==> config.mk <==
export PLATFORM = asap7
export DESIGN_NAME = centroid_marker_overlay
export DESIGN_NICKNAME = d
export VERILOG_FILES = /design/src/rtl/centroid_marker_overlay.sv
export SDC_FILE = /design/constraint.sdc
export NUM_CORES = 1
export LEC_CHECK = 0
export ABC_AREA = 1
export BUFFER_PORTS_ARGS = -buffer_cell BUFx2_ASAP7_75t_R
export CAP_MARGIN = 10
export CORE_ASPECT_RATIO = 1.4
export CORE_MARGIN = 1.5
export CORE_UTILIZATION = 40
export CORNER = BC
export CTS_BUF_LIST = BUFx4_ASAP7_75t_R BUFx8_ASAP7_75t_R BUFx16f_ASAP7_75t_R
export CTS_CLUSTER_SIZE = 28
export DETAILED_ROUTE_END_ITERATION = 12
export GPL_TIMING_DRIVEN = 0
export PLACE_DENSITY = 0.65
export SLEW_MARGIN = 40
export SYNTH_ARGS = -nofsm -noshare
export SYNTH_HDL_FRONTEND = slang
export SYNTH_SLANG_ARGS = --single-unit
==> constraint.sdc <==
# times in ps, capacitances in fF
create_clock -name clk -period 625 [get_ports clk]
set_input_delay 31.25 -clock clk [delete_from_list [all_inputs] [get_ports clk]]
set_output_delay 31.25 -clock clk [all_outputs]
set_load 5 [all_outputs]
==> src/rtl/centroid_marker_overlay.sv <==
// centroid_marker_overlay
// Draws a cross-hair at the centroid latched at the start of each frame onto a
// pass-through RGB video stream. The stream has a fixed two-cycle latency:
// stage 1 registers the video and the hit decision, and stage 2 substitutes
// the marker colour.
module centroid_marker_overlay #(
   parameter logic [10:0] IMG_H     = 11'd64,
   parameter logic [10:0] IMG_W     = 11'd64,
   parameter logic [7:0]  MARK_HALF = 8'd8,
   parameter logic [23:0] MARK_RGB  = 24'hFF0000
) (
   input  logic        clk,
   input  logic        rst_n,
   input  logic        de_in,
   input  logic        hsync_in,
   input  logic        vsync_in,
   input  logic [23:0] pixel_in,
   input  logic [10:0] x_c,
   input  logic [10:0] y_c,
   input  logic        marker_en,
   output logic        de_out,
   output logic        hsync_out,
   output logic        vsync_out,
   output logic [23:0] pixel_out,
   output logic        mark_valid
);

   // Arm half-length widened to the signed width of the difference terms.
   localparam logic signed [11:0] HALF_S = $signed({4'b0000, MARK_HALF});

   // Position counters and the centroid latch.
   logic [10:0] x_pos_q, x_pos_d;
   logic [10:0] y_pos_q, y_pos_d;
   logic        vsync_prev_q, vsync_prev_d;
   logic [10:0] xl_q, xl_d;
   logic [10:0] yl_q, yl_d;
   logic        mark_valid_q, mark_valid_d;

   // Stage 1: delayed video plus the registered hit decision.
   logic        s1_de_q, s1_de_d;
   logic        s1_hsync_q, s1_hsync_d;
   logic        s1_vsync_q, s1_vsync_d;
   logic [23:0] s1_pixel_q, s1_pixel_d;
   logic        s1_hit_q, s1_hit_d;

   // Stage 2: the output registers.
   logic        de_out_q, de_out_d;
   logic        hsync_out_q, hsync_out_d;
   logic        vsync_out_q, vsync_out_d;
   logic [23:0] pixel_out_q, pixel_out_d;

   // Hit-test intermediates.
   logic signed [11:0] dx, dy;
   logic               dx_ok, dy_ok, in_range;

   // Track the coordinates of the pixel currently presented on de_in.
   always_comb begin
      // NOTE: every signal driven here gets a default first, so no path through
      // the if/else leaves it unassigned and no latch is inferred.
      x_pos_d = x_pos_q;
      y_pos_d = y_pos_q;
      if (vsync_in) begin
         x_pos_d = '0;
         y_pos_d = '0;
      end else if (de_in) begin
         if (x_pos_q == IMG_W - 11'd1) begin
            x_pos_d = '0;
            y_pos_d = (y_pos_q == IMG_H - 11'd1) ? 11'd0 : y_pos_q + 11'd1;
         end else begin
            x_pos_d = x_pos_q + 11'd1;
         end
      end
   end

   // Latch the centroid once per frame, when vsync_in falls, so the marker
   // cannot move partway through the active frame.
   always_comb begin
      vsync_prev_d = vsync_in;
      xl_d         = xl_q;
      yl_d         = yl_q;
      mark_valid_d = mark_valid_q;
      if (vsync_prev_q && !vsync_in) begin
         xl_d         = x_c;
         yl_d         = y_c;
         mark_valid_d = 1'b1;
      end
   end

   // Stage 1 hit test: the pixel lies on one of the two arms. Arms clip at the
   // image edges because the counters never leave the active area.
   always_comb begin
      dx         = $signed({1'b0, x_pos_q}) - $signed({1'b0, xl_q});
      dy         = $signed({1'b0, y_pos_q}) - $signed({1'b0, yl_q});
      dx_ok      = (dx >= -HALF_S) && (dx <= HALF_S);
      dy_ok      = (dy >= -HALF_S) && (dy <= HALF_S);
      in_range   = (xl_q < IMG_W) && (yl_q < IMG_H);
      s1_hit_d   = de_in && marker_en && mark_valid_q && in_range &&
                   (((dy == 12'sd0) && dx_ok) || ((dx == 12'sd0) && dy_ok));
      s1_de_d    = de_in;
      s1_hsync_d = hsync_in;
      s1_vsync_d = vsync_in;
      s1_pixel_d = pixel_in;
   end

   // Stage 2: substitute the marker colour on hit pixels. Everything else,
   // including blanking content, passes through unchanged.
   always_comb begin
      de_out_d    = s1_de_q;
      hsync_out_d = s1_hsync_q;
      vsync_out_d = s1_vsync_q;
      pixel_out_d = s1_hit_q ? MARK_RGB : s1_pixel_q;
   end

   // State register for all flops; everything clears on reset.
   always_ff @(posedge clk or negedge rst_n) begin
      if (!rst_n) begin
         x_pos_q      <= '0;
         y_pos_q      <= '0;
         vsync_prev_q <= 1'b0;
         xl_q         <= '0;
         yl_q         <= '0;
         mark_valid_q <= 1'b0;
         s1_de_q      <= 1'b0;
         s1_hsync_q   <= 1'b0;
         s1_vsync_q   <= 1'b0;
         s1_pixel_q   <= '0;
         s1_hit_q     <= 1'b0;
         de_out_q     <= 1'b0;
         hsync_out_q  <= 1'b0;
         vsync_out_q  <= 1'b0;
         pixel_out_q  <= '0;
      end else begin
         // NOTE: non-blocking assignments update all flops together at the
         // edge, so every pipeline stage reads the previous value of its
         // predecessor.
         x_pos_q      <= x_pos_d;
         y_pos_q      <= y_pos_d;
         vsync_prev_q <= vsync_prev_d;
         xl_q         <= xl_d;
         yl_q         <= yl_d;
         mark_valid_q <= mark_valid_d;
         s1_de_q      <= s1_de_d;
         s1_hsync_q   <= s1_hsync_d;
         s1_vsync_q   <= s1_vsync_d;
         s1_pixel_q   <= s1_pixel_d;
         s1_hit_q     <= s1_hit_d;
         de_out_q     <= de_out_d;
         hsync_out_q  <= hsync_out_d;
         vsync_out_q  <= vsync_out_d;
         pixel_out_q  <= pixel_out_d;
      end
   end

   assign de_out     = de_out_q;
   assign hsync_out  = hsync_out_q;
   assign vsync_out  = vsync_out_q;
   assign pixel_out  = pixel_out_q;
   assign mark_valid = mark_valid_q;

endmodule

==> asap7_excerpts/config.mk <==
# From asap7/config.mk (excerpt)
# The design's config.mk overrides what is set with ?=.
export DONT_USE_CELLS          = *x1p*_ASAP7* *xp*_ASAP7*
export DONT_USE_CELLS          += SDF* ICG*
export PLACE_DENSITY ?= 0.60
export MIN_ROUTING_LAYER       ?= M2
export MIN_CLK_ROUTING_LAYER   ?= M4
export MAX_ROUTING_LAYER       ?= M7
==> asap7_excerpts/tech.lef <==
# From asap7/lef/asap7_tech_1x_201209.lef (excerpt)
LAYER M2
  TYPE ROUTING ;
  DIRECTION HORIZONTAL ;
  WIDTH 0.018 ;
  PITCH 0.045 0.036 ;
END M2
LAYER M3
  TYPE ROUTING ;
  DIRECTION VERTICAL ;
  PITCH 0.036 ;
  WIDTH 0.018 ;
END M3
LAYER M4
  TYPE ROUTING ;
  DIRECTION HORIZONTAL ;
  PITCH 0.048 ;
  WIDTH 0.024 ;
END M4
LAYER M5
  TYPE ROUTING ;
  DIRECTION VERTICAL ;
  PITCH 0.048 ;
  WIDTH 0.024 ;
END M5
LAYER M6
  TYPE ROUTING ;
  DIRECTION HORIZONTAL ;
  PITCH 0.064 ;
  WIDTH 0.032 ;
END M6
LAYER M7
  TYPE ROUTING ;
  DIRECTION VERTICAL ;
  PITCH 0.064 ;
  WIDTH 0.032 ;
  TYPE ROUTING ;
  DIRECTION VERTICAL ;
END M7
# From asap7/lef/asap7sc7p5t_28_R_1x_220121a.lef (excerpt)
SITE asap7sc7p5t
  CLASS CORE ;
  SIZE 0.054 BY 0.270 ;
END asap7sc7p5t
==> asap7_excerpts/setRC.tcl <==
# From asap7/setRC.tcl (excerpt)
# Resistance in kohm and capacitance in fF, per um of wire. Final timing uses extracted values instead.
set_layer_rc -layer M2 -resistance 4.62311E-02 -capacitance 1.84542E-01
set_layer_rc -layer M3 -resistance 3.63251E-02 -capacitance 1.53955E-01
set_layer_rc -layer M4 -resistance 2.03083E-02 -capacitance 1.89434E-01
set_layer_rc -layer M5 -resistance 1.93005E-02 -capacitance 1.71593E-01
set_layer_rc -layer M6 -resistance 1.18619E-02 -capacitance 1.76146E-01
set_layer_rc -layer M7 -resistance 1.25311E-02 -capacitance 1.47030E-01
set_wire_rc -signal -resistance 3.23151E-02 -capacitance 1.73323E-01
set_wire_rc -clock -resistance 5.13971E-02 -capacitance 1.44549E-01
==> asap7_excerpts/cells.lib <==
/* An excerpt, not the whole library; the values are those that the flow read. Cells: for some kinds
   of gate, the type with the most total area after synthesis (run 1). Some cells of the worst setup
   path after synthesis (run 1) are included. Some of that path's arcs have their delay table, in
   full. Where several tables fit an arc's edges, the slowest sets its delay; tables that set no
   delay on this path are left out. The other tables are samples, cut to their first index points.
   All files have the units and conditions of the first. Other cells, attributes and tables are
   omitted. */
/* asap7/lib/NLDM/asap7sc7p5t_AO_RVT_FF_nldm_211120.lib.gz */
library (asap7sc7p5t_AO_RVT_FF_nldm_211120) {
  delay_model : table_lookup;
  capacitive_load_unit (1,ff);
  leakage_power_unit : "1pW";
  time_unit : "1ps";
  voltage_unit : "1V";
  nom_temperature : 0;
  nom_voltage : 0.77;
  operating_conditions (PVT_0P77V_0C) {
    process : 1;
    temperature : 0;
    voltage : 0.77;
  }
  lu_table_template (delay_template_7x7_x1) {
    variable_1 : input_net_transition;
    variable_2 : total_output_net_capacitance;
  }
  cell (AOI21x1_ASAP7_75t_R) {
    area : 0.11664;
    pin (Y) {
      direction : output;
      function : "(!A1 * !B) + (!A2 * !B)";
      timing () {
        related_pin : "A2";
        timing_sense : negative_unate;
        timing_type : combinational;
        cell_fall (delay_template_7x7_x1) {
          index_1 ("5, 10, 20, 40, 80, 160, 320");
          index_2 ("0.36, 0.72, 1.44, 2.88, 5.76, 11.52, 23.04");
          values ( \
            "5.28739, 6.04325, 7.53782, 10.4532, 16.2292, 27.7124, 50.6482", \
            "6.09042, 6.92913, 8.51255, 11.4528, 17.2284, 28.7081, 51.6415", \
            "7.27869, 8.257, 10.0469, 13.3079, 19.2672, 30.7599, 53.7138", \
            "8.80713, 10.0276, 12.2812, 16.0728, 22.8223, 34.6304, 57.8211", \
            "10.6259, 12.1806, 15.0858, 19.9442, 28.0086, 41.7777, 65.9898", \
            "12.4408, 14.5163, 18.3379, 24.6605, 35.0639, 52.0002, 79.5006", \
            "13.6855, 16.3585, 21.3921, 29.8121, 43.5337, 65.3478, 99.3846" \
          );
        }
      }
    }
    pin (A1) {
      direction : input;
      capacitance : 1.23979;
    }
    pin (A2) {
      direction : input;
      capacitance : 1.08977;
    }
    pin (B) {
      direction : input;
      capacitance : 1.24162;
    }
  }
}
/* asap7/lib/NLDM/asap7sc7p5t_INVBUF_RVT_FF_nldm_220122.lib.gz */
library (asap7sc7p5t_INVBUF_RVT_FF_nldm_211120) {
  lu_table_template (delay_template_7x7_x1) {
    variable_1 : input_net_transition;
    variable_2 : total_output_net_capacitance;
  }
  cell (INVx1_ASAP7_75t_R) {
    area : 0.04374;
    leakage_power () {
      value : 32.6162;
    }
    pin (Y) {
      direction : output;
      function : "!A";
      timing () {
        related_pin : "A";
        timing_sense : negative_unate;
        timing_type : combinational;
        cell_fall (delay_template_7x7_x1) {
          index_1 ("5, 10, 20, 40, 80, 160, 320");
          index_2 ("0.72, 1.44, 2.88, 5.76, 11.52, 23.04, 46.08");
          values ( \
            "4.69356, 6.37879, 9.72935, 16.3992, 29.7051, 56.2699, 109.458", \
            "5.91043, 7.93671, 11.3697, 17.9746, 31.2557, 57.8164, 110.967", \
            "7.4414, 10.1602, 14.3589, 21.2492, 34.4354, 61.0358, 114.182", \
            "9.35102, 13.0167, 18.6943, 27.2499, 40.9069, 67.4718, 120.526", \
            "11.6061, 16.525, 24.021, 35.6269, 53.035, 80.1167, 133.667", \
            "14.0438, 20.6049, 30.6629, 45.8437, 69.4384, 104.651, 159.314", \
            "15.9662, 24.7547, 38.2493, 58.9832, 90.5531, 137.12, 207.424" \
          );
        }
      }
    }
    pin (A) {
      direction : input;
      capacitance : 0.683716;
    }
  }
}
/* asap7/lib/NLDM/asap7sc7p5t_OA_RVT_FF_nldm_211120.lib.gz */
library (asap7sc7p5t_OA_RVT_FF_nldm_211120) {
  lu_table_template (delay_template_7x7_x1) {
    variable_1 : input_net_transition;
    variable_2 : total_output_net_capacitance;
  }
  cell (OAI21x1_ASAP7_75t_R) {
    area : 0.11664;
    pin (Y) {
      direction : output;
      function : "(!A1 * !A2) + (!B)";
      timing () {
        related_pin : "B";
        timing_sense : negative_unate;
        timing_type : combinational;
        when : "(!A1 * A2)";
        cell_fall (delay_template_7x7_x1) {
          index_1 ("5, 10, 20, 40, 80, 160, 320");
          index_2 ("0.72, 1.44, 2.88, 5.76, 11.52, 23.04, 46.08");
          values ( \
            "6.41503, 7.94793, 10.8912, 16.7177, 28.2227, 51.147, 97.0031", \
            "7.78411, 9.36725, 12.2977, 18.1639, 29.6751, 52.5956, 98.4508", \
            "9.66994, 11.7389, 15.2334, 21.1872, 32.652, 55.5896, 101.466", \
            "12.1052, 14.8063, 19.3571, 26.8192, 38.8282, 61.7045, 107.501", \
            "15.1958, 18.5703, 24.6103, 34.2527, 49.8587, 74.4561, 119.809", \
            "19.0765, 23.6156, 31.3625, 44.044, 64.2325, 95.8091, 145.462", \
            "23.9002, 29.6323, 39.6863, 56.1053, 82.5741, 124.173, 187.561" \
          );
        }
      }
    }
    pin (A1) {
      direction : input;
      capacitance : 1.23921;
    }
    pin (A2) {
      direction : input;
      capacitance : 1.07892;
    }
    pin (B) {
      direction : input;
      capacitance : 1.37889;
    }
  }
}
/* asap7/lib/NLDM/asap7sc7p5t_SIMPLE_RVT_FF_nldm_211120.lib.gz */
library (asap7sc7p5t_SIMPLE_RVT_FF_nldm_250407) {
  power_lut_template (power_template_7x7) {
    variable_1 : input_transition_time;
    variable_2 : total_output_net_capacitance;
  }
  cell (NAND2x1_ASAP7_75t_R) {
    area : 0.08748;
    cell_leakage_power : 73.0228;
    leakage_power () {
      value : 73.0228;
    }
    pin (Y) {
      direction : output;
      function : "(!A) + (!B)";
    }
    pin (A) {
      direction : input;
      capacitance : 1.07898;
    }
    pin (B) {
      direction : input;
      capacitance : 1.08055;
    }
  }
  cell (NOR2x1_ASAP7_75t_R) {
    area : 0.08748;
    cell_leakage_power : 45.8729;
    leakage_power () {
      value : 45.8729;
    }
    pin (Y) {
      direction : output;
      function : "(!A * !B)";
      internal_power () {
        related_pin : "B";
        rise_power (power_template_7x7) {
          index_1 ("5, 10");
          index_2 ("0.72, 1.44");
          values ( \
            "0.582777, 0.596245", \
            "0.567803, 0.578972" \
          );
        }
      }
    }
    pin (A) {
      direction : input;
      capacitance : 1.08944;
    }
    pin (B) {
      direction : input;
      capacitance : 1.10419;
    }
  }
}
/* asap7/lib/NLDM/asap7sc7p5t_SEQ_RVT_FF_nldm_220123.lib */
library (asap7sc7p5t_SEQ_RVT_FF_nldm_220123) {
  power_lut_template (passive_power_template_7x1) {
    variable_1 : input_transition_time;
  }
  cell (DFFASRHQNx1_ASAP7_75t_R) {
    area : 0.37908;
    leakage_power () {
      value : 190.671;
    }
    pin (QN) {
      direction : output;
      function : "IQN";
    }
    pin (CLK) {
      direction : input;
      capacitance : 0.503152;
      internal_power () {
        when : "(!D * !RESETN * !SETN * !QN)";
        rise_power (passive_power_template_7x1) {
          index_1 ("5, 10");
          values ( \
            "0.3345, 0.32966" \
          );
        }
      }
    }
    pin (D) {
      direction : input;
      capacitance : 0.623429;
    }
    pin (RESETN) {
      direction : input;
      capacitance : 0.802909;
    }
    pin (SETN) {
      direction : input;
      capacitance : 1.16446;
    }
    ff (IQN,IQNN) {
      clear : "!SETN";
      clocked_on : "CLK";
      next_state : "!D";
      preset : "!RESETN";
    }
  }
}
; ---- Word-level counts from Yosys, hierarchy flattened
; Cells that the tools add are included.
[op_classes]
addsub = 4
magnitude_cmp = 6
n_eq_ne = 2
muxes = 8
n_reduce_logical = 17
[ops]
columns = cell, n
row1 = 11-bit two-way mux, 7
row2 = "12-bit by 4-bit greater-or-equal comparator with 1-bit output, second input constant", 2
row3 = "12-bit by 5-bit less-or-equal comparator with 1-bit output, second input constant", 2
row4 = 12-bit zero test, 2
row5 = 24-bit two-way mux, 1
row6 = 11-bit by 11-bit subtractor with 12-bit output, 2
row7 = "11-bit by 1-bit adder with 11-bit output, second input constant", 2
row8 = "11-bit by 6-bit equality test with 1-bit output, second input constant", 2
row9 = "11-bit by 7-bit less-than comparator with 1-bit output, second input constant", 2
row10 = 1-bit logical AND, 10
row11 = 2-bit nonzero test, 2
row12 = 2-bit AND reduction, 1
row13 = 1-bit zero test, 1
row14 = 1-bit logical OR, 1
[word_totals]
reg_bits = 100
input_bits = 52
output_inout_bits = 28
word_cells = 51

; ---- Logic depth before layout (Yosys ltp)
; Gate-level depths: netlist (run 1).
[logic_depth]
word_depth = 6
mapped_depth = 16
ltp_nobuf = 16

; ---- Worst setup path after synthesis (run 1)
; OpenSTA, ideal clock, no wires.
[synth_path]
kind = register to register
from = reg x_pos_q[1]
to = reg s1_hit_q
setup_time_ps = 15.0
arrival_time_ps = 238.9
path_slack_ps = 371.1
path_stages_with_launch = 17
n_path_buf = 0
cell_sequence = DFFASRHQNx1 -> INVx2 -> NAND2x1 -> OAI21x1 -> FAx1 -> INVx1 -> NAND2x1 -> AOI21x1 -> NAND2x1 -> NAND3x1 -> NAND2x1 -> NAND2x1 -> NOR2x1 -> NAND2x1 -> NOR2x1 -> OAI21x1 -> AOI21x1
[synth_via]
elab_chain_len = 6
[synth_lines]
columns = item, line_no
row1 = from (decl), 32  ; logic [10:0] x_pos_q, x_pos_d;
row2 = from (signal assigned), 136  ; x_pos_q <= x_pos_d;
row3 = 11-bit by 11-bit subtractor with 12-bit output (*), 92  ; dx = $signed({1'b0, x_pos_q}) - $signed({1'b0, xl_q});
row4 = 12-bit by 4-bit greater-or-equal comparator with 1-bit output or 12-bit by 5-bit less-or-equal comparator with 1-bit output (tied branches), 94  ; dx_ok = (dx >= -HALF_S) && (dx <= HALF_S);
row5 = 1-bit logical AND, 94
row6 = 1-bit logical AND, 98  ; (((dy == 12'sd0) && dx_ok) || ((dx == 12'sd0) && dy_ok));
row7 = 1-bit logical OR (*), 98
row8 = 1-bit logical AND (*), 97  ; s1_hit_d = de_in && marker_en && mark_valid_q && in_range &&
row9 = via s1_hit_d, 44  ; logic s1_hit_q, s1_hit_d;
row10 = to (signal assigned), 146  ; s1_hit_q <= s1_hit_d;
row11 = to (decl), 44
; The timed path passes the listed nets; every way through them passes the cells marked *.
; A chain may end at the register's enable or synchronous reset.

; ---- Worst setup path after layout (run 1)
; Same ends and word-level chain as after synthesis.

; ---- Use of the excerpt's cells after synthesis (run 1)
[synth_cells_by_type]
columns = lib_cell, n, area_um2
row1 = DFFASRHQNx1, 100, 37.908
row2 = NOR2x1, 89, 7.786
row3 = NAND2x1, 56, 4.899
row4 = INVx1, 93, 4.068
row5 = OAI21x1, 30, 3.499
row6 = AOI21x1, 26, 3.033
row7 = types not in the excerpt (28), 182, 20.339
row8 = all cells, 576, 81.531

; ---- Slew, load and delay along the worst setup path after synthesis (run 1)
; OpenSTA, ideal clock, no wires.
[synth_path_start]
kind = register to register
launch_clk_at_ps = 0.0
[synth_path_arcs]
columns = lib_cell, pins, edges, input_slew_ps, fanout, load_cap_fF, arc_delay_ps, out_arrival_ps
row1 = DFFASRHQNx1, CLK->QN, rise->rise, 0.0, 3, 3.33, 46.3, 46.3
row2 = INVx2, A->Y, rise->fall, 30.0, 3, 3.94, 13.1, 59.4
row3 = NAND2x1, B->Y, fall->rise, 16.2, 1, 1.38, 11.5, 70.9
row4 = OAI21x1, B->Y, rise->fall, 20.1, 2, 2.89, 15.3, 86.2
row5 = FAx1, CI->CON, fall->rise, 19.7, 3, 2.82, 29.1, 115.3
row6 = INVx1, A->Y, rise->fall, 50.7, 1, 1.05, 11.8, 127.0
row7 = NAND2x1, A->Y, fall->rise, 15.2, 1, 1.09, 12.1, 139.1
row8 = AOI21x1, A2->Y, rise->fall, 13.5, 2, 2.16, 10.6, 149.7
row9 = NAND2x1, B->Y, fall->rise, 15.6, 1, 1.42, 11.5, 161.1
row10 = NAND3x1, A->Y, rise->fall, 16.2, 1, 1.08, 8.3, 169.5
row11 = NAND2x1, B->Y, fall->rise, 12.0, 2, 2.18, 12.6, 182.1
row12 = NAND2x1, A->Y, rise->fall, 18.8, 1, 1.10, 8.5, 190.6
row13 = NOR2x1, B->Y, fall->rise, 9.5, 2, 2.46, 12.0, 202.6
row14 = NAND2x1, B->Y, rise->fall, 18.0, 1, 1.09, 8.4, 211.0
row15 = NOR2x1, A->Y, fall->rise, 10.8, 1, 1.38, 10.1, 221.1
row16 = OAI21x1, B->Y, rise->fall, 12.5, 1, 1.09, 9.1, 230.2
row17 = AOI21x1, A2->Y, fall->rise, 11.0, 1, 0.62, 8.7, 238.9
[synth_capture]
arrival_time_ps = 238.9
required_ps = 610.0
path_slack_ps = 371.1

==> results of run 1 <==
## metrics by stage
stage / hold slack [ps] / total power (µW) / utilization / instance area, µm² / cells
after floorplan: 14.3 / 338 / - / 85.9 / 675
after global placement: 31.3 / 365 / 0.472 / 95.2 / 878
after detailed placement: 31.4 / 369 / 0.477 / 96.2 / 881
after CTS: 0.00627 / 519 / 0.521 / 105 / 988
after global routing: 0.609 / 535 / 0.525 / 106 / 999
final: 2.91 / 519 / 0.525 / 106 / 999
## final timing paths
kind | startpoint | end | slack [ps] | cells after the start
setup / recovery | x_pos_q[1] | s1_hit_q | 346 | 16
hold / removal | pixel_in[7] | s1_pixel_q[7] | 3 | 3
setup reg to reg | x_pos_q[1] | s1_hit_q | 346 | 16
hold reg to reg | s1_pixel_q[23] | pixel_out[23] | 32 | 1
max in group asynchronous | rst_n | x_pos_q[4] | 547 | 6
min in group asynchronous | rst_n | pixel_out[16] | 9 | 4
## flip-flops by register name, summed over array words and instances, names as in the netlist, 11 cells and up
| name | flops |
|---|---|
| pixel_out | 24 |
| y_pos_q | 11 |
| xl_q | 11 |
| s1_pixel_q | 24 |
| yl_q | 11 |
| x_pos_q | 11 |
## cells by family after synthesis
logic type                 after synthesis  share of synthesized area
and+or+nand+nor                        207                      0.242
buffers and inverters                  120                     0.0753
AOI/OAI and AO/OA                      114                      0.151
DFF                                    100                      0.465
xor gates and xnor gates                29                     0.0574
adders and majority gates                5                    0.00894
other                                    1                   0.000536
## per-layer routing
layer  global-route usage  part of all wire  wire length [µm]
M5                 0.0233             0.047                76
M7                      0                 0                 0
M3                  0.157              0.57               926
M4                 0.0125             0.047                77
M6                      0                 0                 0
M2                  0.127              0.34               546
## power by group through the flow
stage	Combinational, µW	Sequential [µW]	Clock, µW
floorplan	127	211	0
global placement	151	214	0
detailed placement	155	213	0
CTS	168	208	143
global route	178	209	149
finish	170	208	142
## layout by cell type (no fill, tap or decap), drive strengths merged, types with 19 or more instances in the layout
master and count:
AO21 40, AOI21 26, BUF 209, DFFASRHQN 100, INV 109, NAND2 59, NOR2 96, OAI21 30
TIEHI 100, XOR2 19
## tightest hold or removal path: stages
cell   delay (ps)
BUFx2          11
BUFx2          12
BUFx2          13
## area by class of cell
class / count / area (µm²)
plain buffers: 14 / 1.31
clock buffers: 11 / 1.27
clock inverters: 5 / 0.919
fillers: 1035 / 95.8
inverters: 106 / 4.83
multi-input cells: 355 / 37.4
flip-flops and latches: 100 / 37.9
well taps: 124 / 3.62
tie cells: 100 / 4.37
repair buffers: 184 / 14.1
==> results.md, run 1 <==
* Status: finished, final reports clean
* Die area at ~300 µm²
* Most common cell in the synthesized netlist: DFFASRHQNx1
* Final ANT Viol Nets at 0
* Total GRT Usage at 0.0666
* CTS tree: built
* Synthesized cell area at just over 80 µm²
* Num rows at 62
* Final GP Congestion at between 0.5 and 0.6
* Largest net degree at the start of global routing at 32
* Clock sinks at 100
* CP startpoint kind: flop
* Final WS setup at about 350 ps
* Pre-CTS setup slack at ~350 ps
* Final TNS setup at 0 ps
* Commonest cells in the netlist: DFFASRHQNx1 (100), INVx1 (93), NOR2x1 (89)
* Hold buffers post-CTS at a little over 90
* RSZ-0062 raised after global routing: no
* Initial core utilization at 0.404
* Share of synthesized registers carrying an async set or reset at 1.00
* IO Count at 80
* Die height at slightly below 20 µm
* Crit Path Category: reg -> reg
* Sequential Power Share at 0.400
* Clock edge transition at the registers on the reported setup and hold paths at between 20 and 25 ps
* Setup violators final at 0
* P per Cell Area at between 4000 and 5000 nW/µm²
* DRT iter0 DRCs at approximately 100
* Sequential area share after synthesis at 0.465
* F_max at roughly 3600 MHz
* Total number of yosys warnings at 1
* CTS Buffer Depth at 2
* Yosys top cell area share at 0.465
* Mapped Cells at 576
* Post-synth top area cell: DFFASRHQNx1
* GR Overflow Total at 0
* P&R area growth vs syn at 29.7%
* Yosys reg bits at 100
* Layout cell share with drive strength beyond 1 at 0.343
* Vias at between 5000 and 6000
* Max-Cap Viols at 0
* Core area at between 200 and 250 µm²
* Min cycle time layout at 279 ps
* Logic pwr share at 0.327
* Top cell by count, worst path: NAND2x1
* I/O Buffers at between 70 and 80
* Final wirelength at 1.63 mm
* Routed len/inst at between 1.5 and 2 µm
* Vias in the first global route at about 5700
* Worst EP arrival at approximately 320 ps
* Post-DR vias/cell at ~5.7
* Max_slew headroom at 0.693
* Drt pass-1 iters at 3
* Worst-path cell chain: INVx2 > NAND2x1 > OAI21x1 > FAx1 > INVx1 > NAND2x1 > AOI21x1 > NAND2x1 > NAND3x1 > NAND2x1 > NAND2x1 > NOR2x1 > OAI21x1 > NOR2x1 > OAI21x1 > AOI21x1
* Mean post-synth cell area at between 0.1 and 0.15 µm²
* CTS Buf Count at 9
* Top cells by area, synth: DFFASRHQNx1 (46%), NOR2x1 (9.5%), NAND2x1 (6.0%), INVx1 (5.0%), AO21x1 (4.3%)
* Clock power share at 0.273
* Number of post-CTS setup repair buffers at 0
* Drt drc at 0
* Cell family with most CP delay: simple AND/OR/NAND/NOR gates
* Leakage at about 0.053 µW
* Diode count at 0
* Crit. End Element: flop
* Worst Skew at 3.44 ps
* Post_cts resized at 0
* First-pass GRT wire length at approximately 2.6 mm
* Slew @ Worst Pin at around 98 ps
* Switching share of total power at 0.375
* Die X-Extent at around 15 µm
* Max VDD drop at between 2000 and 2500 µV
* Final HPWL DP at about 1.3 mm
* Crit share post-route at 0.447
* Hold Violations, Final at 0
* H-tree depth at 3
* Nets at ~900
* Internal at between 300 and 400 µW
* Count of cell types in the netlist at 34
* Clk Latency, worst-skew pair at 50 ps
* Slew Limit Fails at 0
* Critical path's slowest cell: DFFASRHQNx1
* Critical path peak fanout at 3
* Crit-path max cell delay at 54 ps
* HP Class: in -> reg
* Main synth FF type: DFFASRHQNx1
* Root Buffer: BUFx4
* CP Buf/Inv Count at 2
* CP required at 662 ps
* Sw Pwr at between 150 and 200 µW
Note: power is estimated with default switching activity, not from simulation.
==> run 2: changes to the inputs <==
Clock period 625 ps to 280 ps, I/O delays scaled along.
==> run 2 against run 1 <==
  * First-iteration DRC count is 21% lower
  * Core utilization grew 3.0 points
  * Critical path type unchanged
  * Clock skew grew 0.25 ps
  * Wire length up 8.0%
  * Cell count up 8.1%
  * Die area unchanged
  * Combinational power rose by 150%
  * Highest routed layer unchanged
==> results.md, run 2 (synthesized netlist as in run 1, its figures left out) <==
* Core area at between 200 and 250 µm²
* Final GP Congestion at about 0.55
* Logic pwr share at 0.349
* FILL cells at 995
* GR Overflow Total at 0
* Clock sinks at 100
* Commonest non-fill, non-tap cells in the layout: BUFx2 (263), DFFASRHQNx1 (100), TIEHIx1 (100), INVx1 (93), NOR2x1 (89)
* Die area at about 300 µm²
* Initial core utilization at 0.404
* CTS tree: built
* Max-Cap Viols at 0
* Hold Violations, Final at 0
* Num rows at 62
* H-tree depth at 3
* Clock power share at 0.265
* Vias in the first global route at between 6000 and 7000
* Crit share post-route at 0.971
* Max_slew headroom at 0.702
* DRT iter0 DRCs at between 80 and 90
* CTS Buf Count at 9
* Worst EP arrival at just over 300 ps
* Internal at approximately 750 µW
* Switching share of total power at 0.373
* CTS Buffer Depth at 2
* Drt drc at 0
* RSZ-0062 raised after global routing: yes
* P per Cell Area at about 11000 nW/µm²
* Setup violators final at 0
* Die X-Extent at 15.1 µm
* Vias at 6169
* Reg2reg path depth at 15
* Final ANT Viol Nets at 0
* Crit path from: xl_q[1]
* Final TNS setup at 0 ps
* Pre-CTS setup slack at between 5 and 6 ps
* Sequential Power Share at 0.386
* Reg2Reg Launch Point: xl_q[1]
* Most common cell after layout, fill and taps aside: BUFx2
* Worst Skew at roughly 3.7 ps
* Routed len/inst at roughly 1.6 µm
* Total GRT Usage at 0.0725
* Die height at about 20 µm
* Clock edge transition at the registers on the reported setup and hold paths at between 20 and 25 ps
* Post-DR vias/cell at around 5.7
* Root Buffer: BUFx4
* Leakage at roughly 0.056 µW
* Diode count at 0
* Min cycle time layout at around 270 ps
* Final WS setup at 8.04 ps
* Largest net degree at the start of global routing at 32
* Slew @ Worst Pin at roughly 95 ps
* Clk Latency, worst-skew pair at 51 ps
* I/O Buffers at 79
* Layout cell share with drive strength beyond 1 at 0.399
* CP startpoint kind: flop
* Nets at 1004
* Final HPWL DP at roughly 1.3 mm
* Post_cts resized at 0
* Final wirelength at 1.76 mm
* HP Class: in -> async
* P&R area growth vs syn at 37.1%
* Critical path peak fanout at 4
* CP required at approximately 320 ps
* Crit. End Element: flop
* Crit Path Category: reg -> reg
* Drt pass-1 iters at 3
* First-pass GRT wire length at 2.82 mm
* Slew Limit Fails at 0
* IO Count at 80
* Sw Pwr at roughly 450 µW
* F_max at 3680 MHz
* Max VDD drop at ~5000 µV
* Status: finished, final reports clean
run 2: cell count changes in the layout (fill, tap and decap cells not counted):
cell,delta
BUFx2,+75
BUFx3,+6
run 2: timing repair:
item	CTS	global route
pin swaps	1	4
setup buffers	1	5
endpoints found under the hold margin	102	1
endpoints found under the setup margin	1	1
hold buffers	176	1
run 2: critical path, stage by stage (launching register included):
cell and delay [ps]:
DFFASRHQNx1 58, NAND2x1 17, OAI21x1 14, FAx1 30
INVx1 13, NAND2x1 13, AOI21x1 11, NAND2x1 13
NAND3x1 9, NAND2x1 15, NAND2x1 9, NOR2x1 12
OAI21x1 11, NOR2x1 9, OAI21x1 9, AOI21x1 11
run 2: final timing paths:
kind | end | slack [ps]
worst max-delay path | s1_hit_q | 8
worst min-delay path | pixel_out[16] | 2
worst max register to register | s1_hit_q | 8
worst min register to register | de_out | 32
max in group asynchronous | x_pos_q[4] | 208
min in group clk | s1_hit_q | 3
run 2: through the flow:
step | util | power [µW] | instance area (µm²) | hold slack (ps) | std cells
after CTS | 0.552 | 1190 | 111 | 0.00674 | 1074
after floorplan | - | 754 | 85.9 | -2.90 | 675
after global placement | 0.472 | 814 | 95.2 | 15.1 | 878
after detailed placement | 0.477 | 823 | 96.2 | 15.1 | 881
after global routing | 0.554 | 1240 | 112 | 0.963 | 1080
final | 0.554 | 1200 | 112 | 2.47 | 1080
run 2: power groups by stage:
| stage | Sequential (µW) | Combinational (µW) | Clock, µW |
|---|---|---|---|
| floorplan | 471 | 283 | 0 |
| global placement | 477 | 337 | 0 |
| detailed placement | 476 | 347 | 0 |
| CTS | 463 | 411 | 319 |
| global route | 465 | 437 | 334 |
| finish | 463 | 418 | 318 |
run 2: area by class of cell:
| type | instances | area, µm² | share of cell area |
|---|---|---|---|
| clock buffer | 11 | 1.27 | 0.0113 |
| clock inverter | 5 | 0.919 | 0.00822 |
| inverter | 106 | 4.83 | 0.0432 |
| buffer | 14 | 1.31 | 0.0117 |
| multi-input combinational | 355 | 37.4 | 0.335 |
| tie | 100 | 4.37 | 0.0391 |
| sequential | 100 | 37.9 | 0.339 |
| timing repair buffer | 265 | 20.1 | 0.180 |
| tap | 124 | 3.62 | 0.0324 |
run 2: per-layer routing:
metal | share of wire | wire length, µm | vias up | global-route usage
M5 | 0.046 | 81 | 0 | 0.0216
M4 | 0.054 | 94 | 66 | 0.0148
M1 | - | - | 2426 | -
M3 | 0.58 | 1020 | 250 | 0.177
M7 | 0 | 0 | - | 0
M6 | 0 | 0 | 0 | 0
M2 | 0.32 | 561 | 3427 | 0.134
==> run 3: changes to the inputs <==
Settings changed: BUFFER_PORTS_ARGS -buffer_cell BUFx2_ASAP7_75t_R to -buffer_cell BUFx4_ASAP7_75t_R.
==> run 3 against run 2 <==
  * Setup slack better by 1.4 ps
  * Cell area down 1.3%
  * Critical endpoint unchanged
  * Largest cell class unchanged
  * Sequential power about the same
==> results.md, run 3 (synthesized netlist as in run 1, its figures left out) <==
* Total GRT Usage at 0.0676
* DRT iter0 DRCs at 102
* Vias in the first global route at a little under 6000
* Hold Violations, Final at 0
* Most common cell after layout, fill and taps aside: BUFx2
* Crit. End Element: flop
* Routed len/inst at ~1.6 µm
* Final HPWL DP at about 1.2 mm
* GR Overflow Total at 0
* CTS Buffer Depth at 2
* Num rows at slightly above 60
* Final core utilization at 0.547
* Dpl cells at 878
* Layout cell share with drive strength beyond 1 at 0.369
* Clock sinks at 100
* Reg2Reg Launch Point: xl_q[1]
* Slew Limit Fails at 0
* Vias at just under 6000
* Diode count at 0
* Drt drc at 0
* Clk Latency, worst-skew pair at ~50 ps
* Post-DR vias/cell at 5.61
* Min-delay src: pixel_in[15]
* Status: finished, final reports clean
* Worst EP arrival at approximately 310 ps
* Min cycle time layout at 271 ps
* RSZ-0062 raised after global routing: yes
* Root Buffer: BUFx4
* Clock edge transition at the registers on the reported setup and hold paths at 22 ps
* Die X-Extent at between 15 and 20 µm
* Critical path peak fanout at 4
* Worst hold margin at 2.30 ps
* IO Count at 80
* Post-Layout Cell Count at ~1000
* Crit share post-route at 0.966
* Die area at 300 µm²
* P per Cell Area at between 10000 and 15000 nW/µm²
* Setup violators final at 0
* Max_slew headroom at 0.797
* Final wirelength at between 1.5 and 2 mm
* FF-to-FF setup slack at 9 ps
* Crit path from: xl_q[1]
* Core area at between 200 and 250 µm²
* CTS tree: built
* Commonest non-fill, non-tap cells in the layout: BUFx2 (140), DFFASRHQNx1 (100), TIEHIx1 (100), INVx1 (93), BUFx4 (90)
* H-tree depth at 3
* First-pass GRT wire length at 2.64 mm
* CP endpoint: s1_hit_q
* Largest net degree at the start of global routing at slightly above 100
* I/O Buffers at 79
* Reg2reg path depth at 15
* Slew @ Worst Pin at around 65 ps
* Final ANT Viol Nets at 0
* R2R Path End: s1_hit_q
* P&R area growth vs syn at 35.3%
* Leakage at roughly 0.057 µW
* Nets at around 960
* F_max at between 3000 and 4000 MHz
* Worst Skew at 4.21 ps
* Die height at about 20 µm
* CP required at roughly 320 ps
* CP startpoint kind: flop
* Final GP Congestion at 0.548
* Crit Path Category: reg -> reg
* Initial core utilization at 0.404
* HP Class: in -> reg
* Max-Cap Viols at 0
* CTS Buf Count at 9
* Max VDD drop at ~5200 µV
* Drt pass-1 iters at 4
[run 3: changes by cell type in the layout (fill, tap and decap cells not counted)]
cell          previous run  this run
INVx4                    0         1
INVx3                    2         1
BUFx8                    2         1
CKINVDCx6p67             1         0
BUFx2                  263       140
BUFx12f                  1         0
BUFx4                    9        90
[run 3: per-stage QoR]
| stage | worst slack [ps] | TNS [ps] | instance area, µm² | total power (µW) |
|---|---|---|---|---|
| final | 9.39 | 0 | 110 | 1170 |
| after global routing | -1.56 | -1.56 | 110 | 1210 |
| after CTS | 0.722 | 0 | 109 | 1170 |
| after detailed placement | 5.14 | 0 | 97.5 | 832 |
| after global placement | 6.90 | 0 | 97.5 | 828 |
| after floorplan | 26.1 | 0 | 85.9 | 754 |
[run 3: power by group]
group	switching, µW	internal, µW	leakage, µW
logic	214	194	0.0442
clock network	183	121	0.00128
registers	31.8	431	0.0114
[run 3: what timing repair did]
item                       4_1_cts  5_1_grt
setup endpoints to repair        0        1
setup buffers                    0        7
gates resized for setup          0        0
hold endpoints to repair        56       39
hold buffers                   126        6
[run 3: worst min-delay path by stage]
stage,cells past startpoint,end,slack (ps)
floorplan,0,de_out,-3
global placement,1,s1_pixel_q[9],20
detailed placement,1,s1_pixel_q[3],20
CTS,4,s1_pixel_q[3],0.03
global route,4,s1_pixel_q[8],0.03
finish,4,s1_pixel_q[15],2
[run 3: area by class of cell]
type,count,area (µm²)
fill,1022,91.3
timing repair buffer,220,18.9
inverter,106,4.83
tap,124,3.62
tie,100,4.37
multi-input combinational,355,37.4
clock buffer,12,1.30
buffer,14,1.31
sequential,100,37.9
clock inverter,4,0.583
[run 3: routing by layer]
layer	vias up	routed length, µm	GRT usage	part of all wire
M1	2336	-	-	-
M2	3186	546	0.133	0.33
M3	230	921	0.158	0.56
M4	59	89	0.0125	0.054
M5	0	79	0.0216	0.048
M6	0	0	0	0
M7	-	0	0	0
[run 3: critical path, stage by stage, from the launching register on]
cell	delay, ps
DFFASRHQNx1	58
NAND2x1	20
OAI21x1	16
FAx1	28
INVx1	12
NAND2x1	12
AOI21x1	11
NAND2x1	12
NAND3x1	8
NAND2x1	15
NAND2x1	9
NOR2x1	12
NAND2x1	9
NOR2x1	10
OAI21x1	9
AOI21x1	12
